$ cat config.mk
export PLATFORM = asap7
export DESIGN_NAME = rgb_pwm_blink
export DESIGN_NICKNAME = d
export VERILOG_FILES = /design/src/rtl/rgb_pwm_blink.sv
export SDC_FILE = /design/constraint.sdc
export NUM_CORES = 1
export LEC_CHECK = 0
export BUFFER_PORTS_ARGS = -buffer_cell BUFx2_ASAP7_75t_R
export CORE_UTILIZATION = 45
export CORNER = BC
export DETAILED_ROUTE_END_ITERATION = 16
export MAX_ROUTING_LAYER = M5
export SLEW_MARGIN = 20
export SYNTH_ARGS = -nofsm -noshare
export SYNTH_HDL_FRONTEND = slang
export SYNTH_SLANG_ARGS = --single-unit
$ cat constraint.sdc
# times in ps, capacitances in fF
create_clock -name int_osc -period 330 [get_ports int_osc]
set_clock_uncertainty 10 [all_clocks]
set_input_delay 66 -clock int_osc [delete_from_list [all_inputs] [get_ports int_osc]]
set_output_delay 66 -clock int_osc [all_outputs]
set_load 0.5 [all_outputs]
$ cat src/rtl/rgb_pwm_blink.sv
// Multi-channel LED PWM driver with off/on/blink/breathe modes and a single-slot config shadow.
// Breathe support is compiled in only when RGB_BREATHE_EN is defined; otherwise mode 11 reads as off.
module rgb_pwm_blink #(
  parameter int unsigned NUM_CH   = 3,
  parameter int unsigned PWM_BITS = 8,
  parameter int unsigned DIV_BITS = 25,
  localparam int unsigned CW      = (NUM_CH > 1) ? $clog2(NUM_CH) : 1
) (
  input  logic                int_osc,
  input  logic                rstn,
  input  logic                cfg_valid,
  output logic                cfg_ready,
  input  logic [CW-1:0]       cfg_ch,
  input  logic [1:0]          cfg_mode,
  input  logic [PWM_BITS-1:0] cfg_duty,
  output logic [NUM_CH-1:0]   pwm_out,
  output logic                blink_phase
);

  typedef enum logic [1:0] {ModeOff, ModeOn, ModeBlink, ModeBreathe} mode_e;

  logic [PWM_BITS-1:0] pwm_cnt_q, pwm_cnt_d;
  logic [DIV_BITS-1:0] div_cnt_q, div_cnt_d;
  logic                blink_q, blink_d;
  logic                pend_q, pend_d;
  logic [CW-1:0]       pend_ch_q, pend_ch_d;
  mode_e               pend_mode_q, pend_mode_d;
  logic [PWM_BITS-1:0] pend_duty_q, pend_duty_d;
  mode_e               mode_q [NUM_CH];
  mode_e               mode_d [NUM_CH];
  logic [PWM_BITS-1:0] duty_q [NUM_CH];
  logic [PWM_BITS-1:0] duty_d [NUM_CH];
  logic [PWM_BITS-1:0] eff_duty [NUM_CH];
  logic [NUM_CH-1:0]   pwm_out_q, pwm_out_d;
  logic                pwm_wrap, accept, transfer;

`ifdef RGB_BREATHE_EN
  logic [PWM_BITS-1:0] breath_lvl_q, breath_lvl_d;
  logic                breath_up_q, breath_up_d;

  // Triangle ramp: reverse on the step that reaches an end, so neither end is held.
  always_comb begin
    breath_lvl_d = breath_lvl_q;
    breath_up_d  = breath_up_q;
    if (div_cnt_q[DIV_BITS-PWM_BITS-1:0] == '1) begin
      if (breath_up_q) begin
        if (breath_lvl_q == '1) begin
          breath_lvl_d = breath_lvl_q - PWM_BITS'(1);
          breath_up_d  = 1'b0;
        end else begin
          breath_lvl_d = breath_lvl_q + PWM_BITS'(1);
        end
      end else begin
        if (breath_lvl_q == '0) begin
          breath_lvl_d = breath_lvl_q + PWM_BITS'(1);
          breath_up_d  = 1'b1;
        end else begin
          breath_lvl_d = breath_lvl_q - PWM_BITS'(1);
        end
      end
    end
  end

  always_ff @(posedge int_osc or negedge rstn) begin
    if (!rstn) begin
      breath_lvl_q <= '0;
      breath_up_q  <= 1'b1;
    end else begin
      breath_lvl_q <= breath_lvl_d;
      breath_up_q  <= breath_up_d;
    end
  end
`endif

  always_comb begin
    pwm_wrap  = (pwm_cnt_q == '1);
    pwm_cnt_d = pwm_cnt_q + PWM_BITS'(1);
    div_cnt_d = div_cnt_q + DIV_BITS'(1);
    blink_d   = blink_q ^ (div_cnt_q == '1);
    accept    = cfg_valid & ~pend_q;
    // An accept can only set pend_q at the edge, so a wrap in the accept cycle is never used.
    transfer  = pend_q & pwm_wrap;

    pend_d      = pend_q;
    pend_ch_d   = pend_ch_q;
    pend_mode_d = pend_mode_q;
    pend_duty_d = pend_duty_q;
    if (accept) begin
      pend_d      = 1'b1;
      pend_ch_d   = cfg_ch;
      pend_mode_d = mode_e'(cfg_mode);
      pend_duty_d = cfg_duty;
    end else if (transfer) begin
      pend_d = 1'b0;
    end

    mode_d = mode_q;
    duty_d = duty_q;
    for (int unsigned i = 0; i < NUM_CH; i++) begin
      if (transfer && (pend_ch_q == CW'(i))) begin
        mode_d[i] = pend_mode_q;
        duty_d[i] = pend_duty_q;
      end
    end
  end

  always_comb begin
    pwm_out_d = '0;
    for (int unsigned i = 0; i < NUM_CH; i++) begin
      eff_duty[i] = '0;
      case (mode_q[i])
        ModeOn:    eff_duty[i] = duty_q[i];
        ModeBlink: eff_duty[i] = blink_q ? duty_q[i] : '0;
`ifdef RGB_BREATHE_EN
        ModeBreathe: eff_duty[i] = PWM_BITS'(((2*PWM_BITS)'(duty_q[i]) *
                                              (2*PWM_BITS)'(breath_lvl_q)) >> PWM_BITS);
`endif
        default:   eff_duty[i] = '0;
      endcase
      pwm_out_d[i] = (pwm_cnt_q < eff_duty[i]);
    end
  end

  always_ff @(posedge int_osc or negedge rstn) begin
    if (!rstn) begin
      pwm_cnt_q   <= '0;
      div_cnt_q   <= '0;
      blink_q     <= 1'b0;
      pend_q      <= 1'b0;
      pend_ch_q   <= '0;
      pend_mode_q <= ModeOff;
      pend_duty_q <= '0;
      pwm_out_q   <= '0;
      for (int unsigned i = 0; i < NUM_CH; i++) begin
        mode_q[i] <= ModeOff;
        duty_q[i] <= '0;
      end
    end else begin
      pwm_cnt_q   <= pwm_cnt_d;
      div_cnt_q   <= div_cnt_d;
      blink_q     <= blink_d;
      pend_q      <= pend_d;
      pend_ch_q   <= pend_ch_d;
      pend_mode_q <= pend_mode_d;
      pend_duty_q <= pend_duty_d;
      pwm_out_q   <= pwm_out_d;
      for (int unsigned i = 0; i < NUM_CH; i++) begin
        mode_q[i] <= mode_d[i];
        duty_q[i] <= duty_d[i];
      end
    end
  end

  assign cfg_ready   = ~pend_q;
  assign pwm_out     = pwm_out_q;
  assign blink_phase = blink_q;

endmodule

==> run_results.csv, run 1 <==
group,metric,value,unit
cts,cts_tree,"done",
pwr,ir_worst_vdd,0.003506,V
grt,use_m2,0.1512,
floorplanning,fp.dieW,13.18,um
final_layout,drive_gt1_frac,0.2697,
final_layout,stdcell_count,527,
detailed_routing,routedWlPerCell,1.588,um
worst_setup_path,crit_path_end_kind,"flop",
cts,numCtsBuffers,9,
cts,cts-hold-fix-buffers,0,
yosys,ys_seq_area_frac,0.5389,
detailed_routing,drt-m2-wl,364,um
worst_setup_path,path_max_fanout,10,
floorplanning,row_count,41,
detailed_routing,dr_wl_m3,410,um
run,maxCapViolCount,0,
yosys,ys_seq_elements,80,
sta,setup_ws,42.62,ps
grt,grtUsagem3,0.1206,
sta,drv_slew,0,
worst_setup_path,cp_common_cell,"OR5x1",
yosys,yosysTopAreaCellShare,0.5389,
yosys,yosys.area_share.simple,0.1702,
yosys,synth_comb_area_leader,"simple AND/OR/NAND/NOR gates",
detailed_routing,drtAntennaViolNets,0,
place,pre_cts_ws,45.80,ps
cts,cts_resized,0,
yosys,synth_adder_area_share,0.009326,
min_path,whs_endpoint,"pend_duty_q[2]$_DFFE_PN0P_",
cts,clock_path_buffers,2,
grt,grt_usage,0.08298,
final_layout,final_area,64.11,um^2
floorplanning,fp.dieH,13.18,um
worst_setup_path,crit_path_max_incr_delay,56,ps
place,finalWeightedCongestion,0.5384,
cts,clock_latency,47,ps
sta,fin_crit_sh,0.8709,
worst_setup_path,r2r_cells,5,
pwr,power_density,7876,nW/um^2
worst_setup_path,path_cells,"OR5x1 > OR5x1 > OR3x1 > OR3x4 > XOR2x2",
floorplanning,start_util,0.4570,
cts,clk_pin_slew_worst_paths,17,ps
floorplanning,io_pins,20,
sta,relSlewSlack,0.6349,
sta,setup_tns,0,ps
cts,cts_max_level,3,
yosys,synth_cells,346,
worst_setup_path,slowest_stage,"DFFASRHQNx1",
final_layout,syn2layout_area_growth,13.91,%
final_layout,nets,457,
final_layout,n_antenna_cell,0,
sta,final_hold_viol_count,0,
sta,finalSetupViolations,0,
detailed_routing,m4_length,40,um
detailed_routing,via_per_inst,6.093,
worst_setup_path,cp.arrival,311,ps
sta,grt_setup_unrepaired,"no",
worst_setup_path,crit_type,"flop to flop",
yosys,yosys.area_share.xor_xnor,0.07150,
grt,m4_usage,0.01763,
grt,grt_busiest_layer,"M2",
detailed_routing,vias,3211,
yosys,yosys_warnings,1,
floorplanning,dieArea,173.8,um^2
min_path,min_path_type,"primary input to flop",
grt,grt_max_degree,51,
yosys,synth_compound_area_frac,0.1580,
detailed_routing,drt_first_pass_iters,3,
worst_setup_path,start_kind,"flop",
worst_setup_path,crit-reg2reg-launch,"div_cnt_q[0]$_DFF_PN0_",
min_path,hp-start,"cfg_duty[2]",
place,place_area,62.56,um^2
detailed_routing,drt_wl_total,837,um
grt,grt_overflow,0,
cts,postCtsSetupBuffers,0,
worst_setup_path,rrSetupSlack,43,ps
min_path,whs_path_depth,2,
sta,period_minus_slack,287.4,ps
sta,worst_slew_pin_slew,116.8,ps
outcome,outcome,"complete, no violations",
yosys,synth_cell_types,34,
detailed_routing,drcViolationCount,0,
yosys,syn_avg_cell_area,0.1627,um^2
detailed_routing,drt-initial-drc-count,92,
worst_setup_path,timing.rr.end,"div_cnt_q[18]$_DFF_PN0_",
floorplanning,fp.coreArea,123.1,um^2
place,dp_cells,513,
place,io_buffers,19,
yosys,synth_top_area_cell,"DFFASRHQNx1",
grt,grt_pass1_vias,3038,
cts,clock_sinks,80,
pwr,p_leak,30.14,nW
cts,clock_tree.root_cell,"BUFx4",
sta,max_clock_freq,3.480,GHz
yosys,synth_area_leaders,"DFFASRHQNx1 (54%), XOR2x2 (5.7%), AND2x2 (5.0%), AOI21x1 (4.6%), AO21x1 (3.3%)",
worst_setup_path,crit_required,353,ps
yosys,syn_area,56.28,um^2
place,hpwl,611.2,um
grt,grt_pass1_wl,1425,um
==> registers in the layout, indices dropped and copies added (netlist names) <==
register	cells
pend_mode_q	2
pwm_cnt_q	8
div_cnt_q	25
pend_q	1
duty_q	24
pwm_out	3
mode_q	6
pend_ch_q	2
pend_duty_q	8
blink_phase	1
==> per-layer routing <==
metal  vias to the layer above  part of all wire
M1                        1256                 -
M2                        1837              0.43
M3                          99              0.49
M4                          19             0.048
M5                           0             0.025
M6                           0                 0
M7                           -                 0
==> through the flow <==
step | hold WS (ps) | power [mW] | util
floorplan | 30.07 | 0.2725 | -
global placement | 31.95 | 0.2869 | 0.5081
detailed placement | 33.54 | 0.2868 | 0.5081
CTS | 18.44 | 0.5097 | 0.5206
global route | 16.47 | 0.5235 | 0.5206
finish | 20.06 | 0.5049 | 0.5206
==> cell families (layout without fill, tap and decap cells) <==
kind of cell	count (synthesis)	in the layout
adder cells (fa/ha/maj)	4	4
AND/OR/NAND/NOR	104	104
XOR/XNOR	25	25
flip-flops	80	80
AO/OA/AOI/OAI	78	78
other	1	80
buffers and inverters	54	74
==> Yosys cell counts <==
| library cell | number |
|---|---|
| AO21x1 | 21 |
| OA22x2 | 1 |
| XOR2x2 | 20 |
| OR3x4 | 4 |
| MAJx2 | 4 |
| OR5x1 | 3 |
| OR3x1 | 14 |
| AND2x2 | 32 |
| XNOR2x2 | 4 |
| AO222x2 | 1 |
| NOR2x1 | 16 |
| OAI22x1 | 2 |
| AO31x2 | 1 |
| OA21x2 | 11 |
| AO22x1 | 3 |
| DFFASRHQNx1 | 80 |
| INVx1 | 39 |
| AND4x1 | 1 |
| OA211x2 | 2 |
| AOI22x1 | 3 |
| OA222x2 | 1 |
| BUFx2 | 13 |
| XNOR2x1 | 1 |
| BUFx6f | 1 |
| OR2x2 | 4 |
| OAI21x1 | 6 |
| AOI21x1 | 22 |
| OR4x1 | 9 |
| TIEHIx1 | 1 |
| AO221x1 | 4 |
| NAND2x1 | 14 |
| NOR3x1 | 1 |
| AND3x1 | 6 |
| BUFx3 | 1 |
==> worst max-delay path by stage <==
| stage | cells past startpoint | slack [ps] | endpoint | startpoint |
|---|---|---|---|---|
| 6_report | 5 | 43 | div_cnt_q[18]$_DFF_PN0_ | div_cnt_q[0]$_DFF_PN0_ |
| 5_1_grt | 5 | 35 | div_cnt_q[18]$_DFF_PN0_ | div_cnt_q[0]$_DFF_PN0_ |
| 4_1_cts | 5 | 44 | div_cnt_q[18]$_DFF_PN0_ | div_cnt_q[0]$_DFF_PN0_ |
| 3_5_place_dp | 5 | 46 | div_cnt_q[18]$_DFF_PN0_ | div_cnt_q[0]$_DFF_PN0_ |
| 3_3_place_gp | 5 | 49 | div_cnt_q[18]$_DFF_PN0_ | div_cnt_q[0]$_DFF_PN0_ |
| 2_1_floorplan | 7 | 64 | div_cnt_q[20]$_DFF_PN0_ | div_cnt_q[1]$_DFF_PN0_ |
==> cells in the final DEF (no fill, tap or decap), types with 16 or more instances in the layout <==
cell         netlist  routed
AOI21x1           22      22
DFFASRHQNx1       80      80
BUFx2             13      22
AND2x2            32      32
TIEHIx1            1      80
INVx1             39      39
NOR2x1            16      16
AO21x1            21      21
XOR2x2            20      20
==> cell type report <==
class | count | area, um^2
inverters | 39 | 1.706
well taps | 82 | 2.391
clock buffers | 14 | 1.545
multi-input cells | 211 | 23.02
fillers | 654 | 59.03
tie cells | 80 | 3.499
repair buffers | 21 | 1.618
flip-flops and latches | 80 | 30.33
==> worst max-delay path: cells and delay by family, from the launching register on <==
kind	cells	cell delay (ps)
simple gates	4	181
flops	1	56
xor+xnor	1	25
==> power breakdown <==
| part | total, mW | switching, mW | internal, mW |
|---|---|---|---|
| registers | 0.247 | 0.0145 | 0.232 |
| clock network | 0.224 | 0.114 | 0.111 |
| logic | 0.0338 | 0.0218 | 0.0120 |
| total | 0.505 | 0.150 | 0.355 |
No activity file was read; power rests on OpenSTA's default activity.
==> run 2, diff against run 1 <==
CORE_ASPECT_RATIO = 0.75   (was not set)
==> run 2 against run 1 <==
Net effect:
- via count grew 0.97%
- sequential share of layout area about the same
- non-clock buffer count did not move
- worst hold slack worse by 1.2 ps
- critical path depth did not move
- register-to-register slack got worse by 3 ps
- sequential power about the same
- setup slack worse by 2.9 ps
- sequential cell count is the same
- fmax decreased by 1.0%
- total power grew 7.6%
- clock power up 17%
- largest cell class unchanged
==> run_results.csv, run 2 (synthesis gave the netlist of run 1 again) <==
group,metric,value,unit
worst_setup_path,timing.rr.end,"div_cnt_q[18]$_DFF_PN0_",
run,maxCapViolCount,0,
detailed_routing,drcViolationCount,0,
sta,fin_crit_sh,0.8796,
worst_setup_path,start_kind,"flop",
detailed_routing,drt_wl_total,882,um
place,finalWeightedCongestion,0.5644,
pwr,p_leak,30.53,nW
final_layout,drive_gt1_frac,0.2729,
sta,period_minus_slack,290.3,ps
worst_setup_path,crit_family,"simple AND/OR/NAND/NOR gates",
place,place_area,62.21,um^2
worst_setup_path,crit_path_end_kind,"flop",
floorplanning,row_count,35,
floorplanning,fp.dieH,11.69,um
outcome,outcome,"complete, no violations",
final_layout,largest_registers,"div_cnt_q: 25 flops, duty_q: 24 flops",
floorplanning,fp.dieW,14.91,um
cts,numCtsBuffers,9,
final_layout,final_area,64.17,um^2
sta,relSlewSlack,0.6440,
cts,clock_tree.root_cell,"BUFx4",
pwr,intPower,0.3861,mW
detailed_routing,drt-initial-drc-count,47,
detailed_routing,drt_first_pass_iters,4,
final_layout,regMostFlops,"div_cnt_q",
pwr,power_density,8465,nW/um^2
floorplanning,dieArea,174.3,um^2
worst_setup_path,path_max_fanout,10,
detailed_routing,routedWlPerCell,1.706,um
pwr,pwr-share-seq,0.455,
worst_setup_path,cp.arrival,314,ps
worst_setup_path,crit_required,354,ps
sta,drv_slew,0,
cts,cts_tree,"done",
detailed_routing,drt-m2-wl,428,um
min_path,whs_path_depth,2,
detailed_routing,m4_length,52,um
place,hpwl,642.4,um
detailed_routing,via_per_inst,6.271,
worst_setup_path,slowest_stage,"DFFASRHQNx1",
detailed_routing,drtAntennaViolNets,0,
min_path,min_path_type,"primary input to flop",
pwr,p_comb_frac,0.063,
floorplanning,io_pins,20,
worst_setup_path,r2r_cells,5,
final_layout,final_cell_mix,"DFFASRHQNx1 (80), TIEHIx1 (80), INVx1 (39), AND2x2 (32), AOI21x1 (22)",
cts,cts_resized,0,
detailed_routing,dr_wl_m3,388,um
detailed_routing,vias,3242,
cts,cts_max_level,3,
grt,grt_pass1_vias,3071,
cts,cts-hold-fix-buffers,0,
grt,grt_pass1_wl,1482,um
sta,finalSetupViolations,0,
sta,worst_slew_pin_slew,113.9,ps
cts,clk_pin_slew_worst_paths,19,ps
final_layout,n_antenna_cell,0,
worst_setup_path,path_cells,"OR5x1 > OR5x1 > OR3x1 > OR3x4 > XOR2x2",
sta,setup_tns,0,ps
grt,grt_max_degree,49,
min_path,hp-start,"cfg_ch[0]",
pwr,p_sw,0.1570,mW
sta,grt_setup_unrepaired,"no",
place,io_buffers,19,
sta,max_clock_freq,3.445,GHz
sta,final_hold_viol_count,0,
min_path,whs_endpoint,"pend_ch_q[0]$_DFFE_PN0P_",
floorplanning,fp.coreArea,121.5,um^2
worst_setup_path,rrSetupSlack,40,ps
pwr,clkPwrFrac,0.482,
pwr,p_sw_frac,0.2891,
worst_setup_path,cp_common_cell,"OR5x1",
final_layout,syn2layout_area_growth,14.02,%
cts,clock_path_buffers,2,
grt,grt_overflow,0,
worst_setup_path,crit-reg2reg-launch,"div_cnt_q[0]$_DFF_PN0_",
worst_setup_path,crit_path_max_incr_delay,56,ps
cts,postCtsSetupBuffers,0,
floorplanning,start_util,0.4634,
worst_setup_path,crit_buf_inv,0,
place,dp_cells,501,
worst_setup_path,crit_type,"flop to flop",
final_layout,largest_register_ffs,25,
pwr,ir_worst_vdd,0.002784,V
final_layout,nets,457,
grt,grt_usage,0.08707,
cts,clock_sinks,80,
cts,clock_latency,48,ps
final_layout,stdcell_count,517,
==> run 2: worst max path at each step <==
stage,startpoint,slack [ps],endpoint,depth (start not counted)
6_report,div_cnt_q[0]$_DFF_PN0_,40,div_cnt_q[18]$_DFF_PN0_,5
5_1_grt,div_cnt_q[0]$_DFF_PN0_,36,div_cnt_q[18]$_DFF_PN0_,5
4_1_cts,div_cnt_q[0]$_DFF_PN0_,42,div_cnt_q[18]$_DFF_PN0_,5
3_5_place_dp,div_cnt_q[0]$_DFF_PN0_,45,div_cnt_q[18]$_DFF_PN0_,5
3_3_place_gp,div_cnt_q[0]$_DFF_PN0_,49,div_cnt_q[18]$_DFF_PN0_,5
2_1_floorplan,div_cnt_q[1]$_DFF_PN0_,64,div_cnt_q[20]$_DFF_PN0_,7
==> run 2: stage by stage <==
step | power (mW) | utilization | setup slack (ps) | hold slack [ps]
2_1_floorplan | 0.2725 | - | 63.65 | 30.07
3_5_place_dp | 0.2878 | 0.5122 | 45.20 | 33.85
6_report | 0.5432 | 0.5283 | 39.72 | 18.87
4_1_cts | 0.5481 | 0.5283 | 41.91 | 18.46
3_3_place_gp | 0.2876 | 0.5122 | 48.70 | 32.04
5_1_grt | 0.5612 | 0.5283 | 35.51 | 16.64
==> run 2: power groups by stage <==
stage / Sequential (mW) / Combinational [mW] / Clock (mW)
after floorplan: 0.251 / 0.0214 / 0
after global placement: 0.254 / 0.0334 / 0
after detailed placement: 0.254 / 0.0337 / 0
after CTS: 0.248 / 0.0338 / 0.267
after global routing: 0.248 / 0.0369 / 0.276
final: 0.247 / 0.0340 / 0.262
==> run 2: worst reg2reg max path, stage by stage (launching register included) <==
cell and delay [ps]:
DFFASRHQNx1 56, OR5x1 45, OR5x1 52, OR3x1 47, OR3x4 42, XOR2x2 25
==> run 2: metal layers <==
metal  part of all wire  global-route usage  up-vias
M1                    -                   -     1258
M2                 0.49              0.1747     1849
M3                 0.44              0.1174      121
M4                0.059             0.02136       14
M5                0.015             0.01631        0
M6                    0                   -        0
M7                    0                   -        -
==> run 2: layout make-up <==
type	count	area, um^2
tie	80	3.499
timing repair buffer	21	1.618
clock buffer	15	1.881
tap	70	2.041
fill	679	57.28
multi-input combinational	211	23.02
sequential	80	30.33
clock inverter	1	0.07290
inverter	39	1.706
==> run 3, diff against run 2 <==
clock period = 360 ps   (was 330 ps; I/O delays follow)
==> run 3 against run 2 <==
Net effect:
- total power is 10% lower
- critical path depth stayed put
- cell area is 0.20% lower
- global-route usage is 0.23 points lower
- register-to-register slack better by 31 ps
- sequential cell count stayed put
- combinational power is 7.6% lower
- setup slack better by 31 ps
- worst hold slack better by 5.6 ps
- critical endpoint unchanged
- largest cell class unchanged
- largest power group unchanged
==> run_results.csv, run 3 (synthesis gave the netlist of run 1 again) <==
group,metric,value,unit
worst_setup_path,crit-reg2reg-launch,"div_cnt_q[0]$_DFF_PN0_",
final_layout,stdcell_count,517,
pwr,power_density,7613,nW/um^2
final_layout,regMostFlops,"div_cnt_q",
detailed_routing,drt-m2-wl,438,um
final_layout,drive_gt1_frac,0.2729,
place,pre_cts_ws,75.66,ps
detailed_routing,vias,3279,
floorplanning,io_pins,20,
worst_setup_path,crit_path_max_incr_delay,56,ps
worst_setup_path,path_cells,"OR5x1 > OR5x1 > OR3x1 > OR3x4 > XOR2x2",
detailed_routing,routedWlPerCell,1.675,um
detailed_routing,dr_wl_m3,372,um
final_layout,n_antenna_cell,0,
min_path,whs_endpoint,"pend_duty_q[6]$_DFFE_PN0P_",
cts,clk_pin_slew_worst_paths,20,ps
min_path,hp-start,"cfg_duty[6]",
sta,setup_tns,0,ps
place,finalWeightedCongestion,0.5787,
final_layout,fillerInstances,636,
cts,clock_path_buffers,2,
sta,relSlewSlack,0.5728,
cts,clock_latency,48,ps
pwr,clkPwrFrac,0.470,
sta,grt_setup_unrepaired,"no",
detailed_routing,drt_first_pass_iters,3,
pwr,p_sw_frac,0.3231,
worst_setup_path,path_max_fanout,10,
worst_setup_path,timing.rr.end,"div_cnt_q[18]$_DFF_PN0_",
detailed_routing,drcViolationCount,0,
floorplanning,row_count,35,
sta,worst_slew_pin_slew,136.7,ps
pwr,p_leak,30.37,nW
run,maxCapViolCount,0,
final_layout,syn2layout_area_growth,13.78,%
pwr,p_sw,0.1575,mW
floorplanning,dieArea,174.3,um^2
final_layout,postLayoutCoreUtil,0.5273,
final_layout,largest_register_ffs,25,
worst_setup_path,rrSetupSlack,71,ps
floorplanning,fp.dieW,14.91,um
floorplanning,fp.dieH,11.69,um
detailed_routing,drt_wl_total,866,um
cts,clock_tree.root_cell,"BUFx4",
grt,grt_pass1_vias,3010,
worst_setup_path,crit_required,384,ps
grt,grt_max_degree,38,
sta,final_hold_viol_count,0,
final_layout,nets,457,
worst_setup_path,start_kind,"flop",
sta,setup_ws,70.93,ps
cts,cts_max_level,3,
floorplanning,fp.coreArea,121.5,um^2
detailed_routing,m4_length,43,um
worst_setup_path,crit_buf_inv,0,
pwr,ir_worst_vdd,0.002578,V
final_layout,final_cell_mix,"DFFASRHQNx1 (80), TIEHIx1 (80), INVx1 (39), AND2x2 (32), AOI21x1 (22)",
outcome,outcome,"complete, no violations",
final_layout,largest_registers,"div_cnt_q: 25 flops, duty_q: 24 flops",
grt,grt_pass1_wl,1463,um
cts,cts-hold-fix-buffers,0,
sta,finalSetupViolations,0,
worst_setup_path,cp_common_cell,"OR5x1",
cts,cts_tree,"done",
sta,max_clock_freq,3.459,GHz
place,io_buffers,19,
sta,drv_slew,0,
cts,cts_resized,0,
worst_setup_path,slowest_stage,"DFFASRHQNx1",
cts,postCtsSetupBuffers,0,
min_path,min_path_type,"primary input to flop",
grt,grt_overflow,0,
cts,numCtsBuffers,9,
pwr,p_comb_frac,0.064,
pwr,pwr-share-seq,0.465,
worst_setup_path,cp.arrival,314,ps
worst_setup_path,crit_path_end_kind,"flop",
pwr,intPower,0.3300,mW
sta,fin_crit_sh,0.8030,
detailed_routing,via_per_inst,6.342,
min_path,whs_path_depth,2,
place,hpwl,647.2,um
cts,clock_sinks,80,
place,dp_cells,501,
grt,grt_usage,0.08479,
worst_setup_path,crit_family,"simple AND/OR/NAND/NOR gates",
sta,period_minus_slack,289.1,ps
detailed_routing,drt-initial-drc-count,57,
worst_setup_path,r2r_cells,5,
worst_setup_path,crit_type,"flop to flop",
detailed_routing,drtAntennaViolNets,0,
floorplanning,start_util,0.4634,
==> run 3: cell types whose count changed in the layout (fill, tap and decap cells not counted) <==
| cell | before | now |
|---|---|---|
| INVx3 | 1 | 2 |
| BUFx2 | 21 | 19 |
| INVx5 | 0 | 2 |
| BUFx8 | 2 | 0 |
| INVx4 | 0 | 1 |
==> run 3: metal layers <==
layer | track usage | share of wire
M2 | 0.1782 | 0.51
M3 | 0.1078 | 0.43
M4 | 0.02136 | 0.050
M5 | 0.01488 | 0.014
M6 | - | 0
M7 | - | 0
==> run 3: worst max path at each step <==
| stage | start | to | depth (start not counted) |
|---|---|---|---|
| final | div_cnt_q[0]$_DFF_PN0_ | div_cnt_q[18]$_DFF_PN0_ | 5 |
| after global routing | div_cnt_q[0]$_DFF_PN0_ | div_cnt_q[18]$_DFF_PN0_ | 5 |
| after CTS | div_cnt_q[0]$_DFF_PN0_ | div_cnt_q[18]$_DFF_PN0_ | 5 |
| after detailed placement | div_cnt_q[0]$_DFF_PN0_ | div_cnt_q[18]$_DFF_PN0_ | 5 |
| after global placement | div_cnt_q[0]$_DFF_PN0_ | div_cnt_q[18]$_DFF_PN0_ | 5 |
| after floorplan | div_cnt_q[1]$_DFF_PN0_ | div_cnt_q[20]$_DFF_PN0_ | 7 |
==> run 3: power by group through the flow <==
stage	clock network, mW	registers [mW]	logic [mW]
after floorplan	0	0.230	0.0196
after global placement	0	0.233	0.0311
after detailed placement	0	0.233	0.0313
after CTS	0.233	0.227	0.0314
after global routing	0.242	0.227	0.0340
final	0.229	0.227	0.0314
==> run 3: worst reg2reg max path: cells and delay by family (launching register included) <==
family / cells / stage delay, ps
XOR/XNOR: 1 / 25
flip-flops: 1 / 56
AND/OR/NAND/NOR: 4 / 185
==> run 3: metrics by stage <==
| step | area, um^2 | total power [mW] | hold slack [ps] |
|---|---|---|---|
| after global routing | 64.04 | 0.5031 | 21.19 |
| after floorplan | 59.73 | 0.2498 | 30.07 |
| final | 64.04 | 0.4875 | 24.46 |
| after CTS | 64.04 | 0.4918 | 23.43 |
| after global placement | 62.21 | 0.2644 | 32.05 |
| after detailed placement | 62.21 | 0.2645 | 32.90 |
==> run 3: final cells by class <==
type	instances	area [um^2]	area share
timing repair buffer	21	1.618	0.02527
clock buffer	11	1.385	0.02163
tap	70	2.041	0.03188
multi-input combinational	211	23.02	0.3595
sequential	80	30.33	0.4736
tie	80	3.499	0.05464
inverter	39	1.706	0.02664
clock inverter	5	0.4374	0.006831
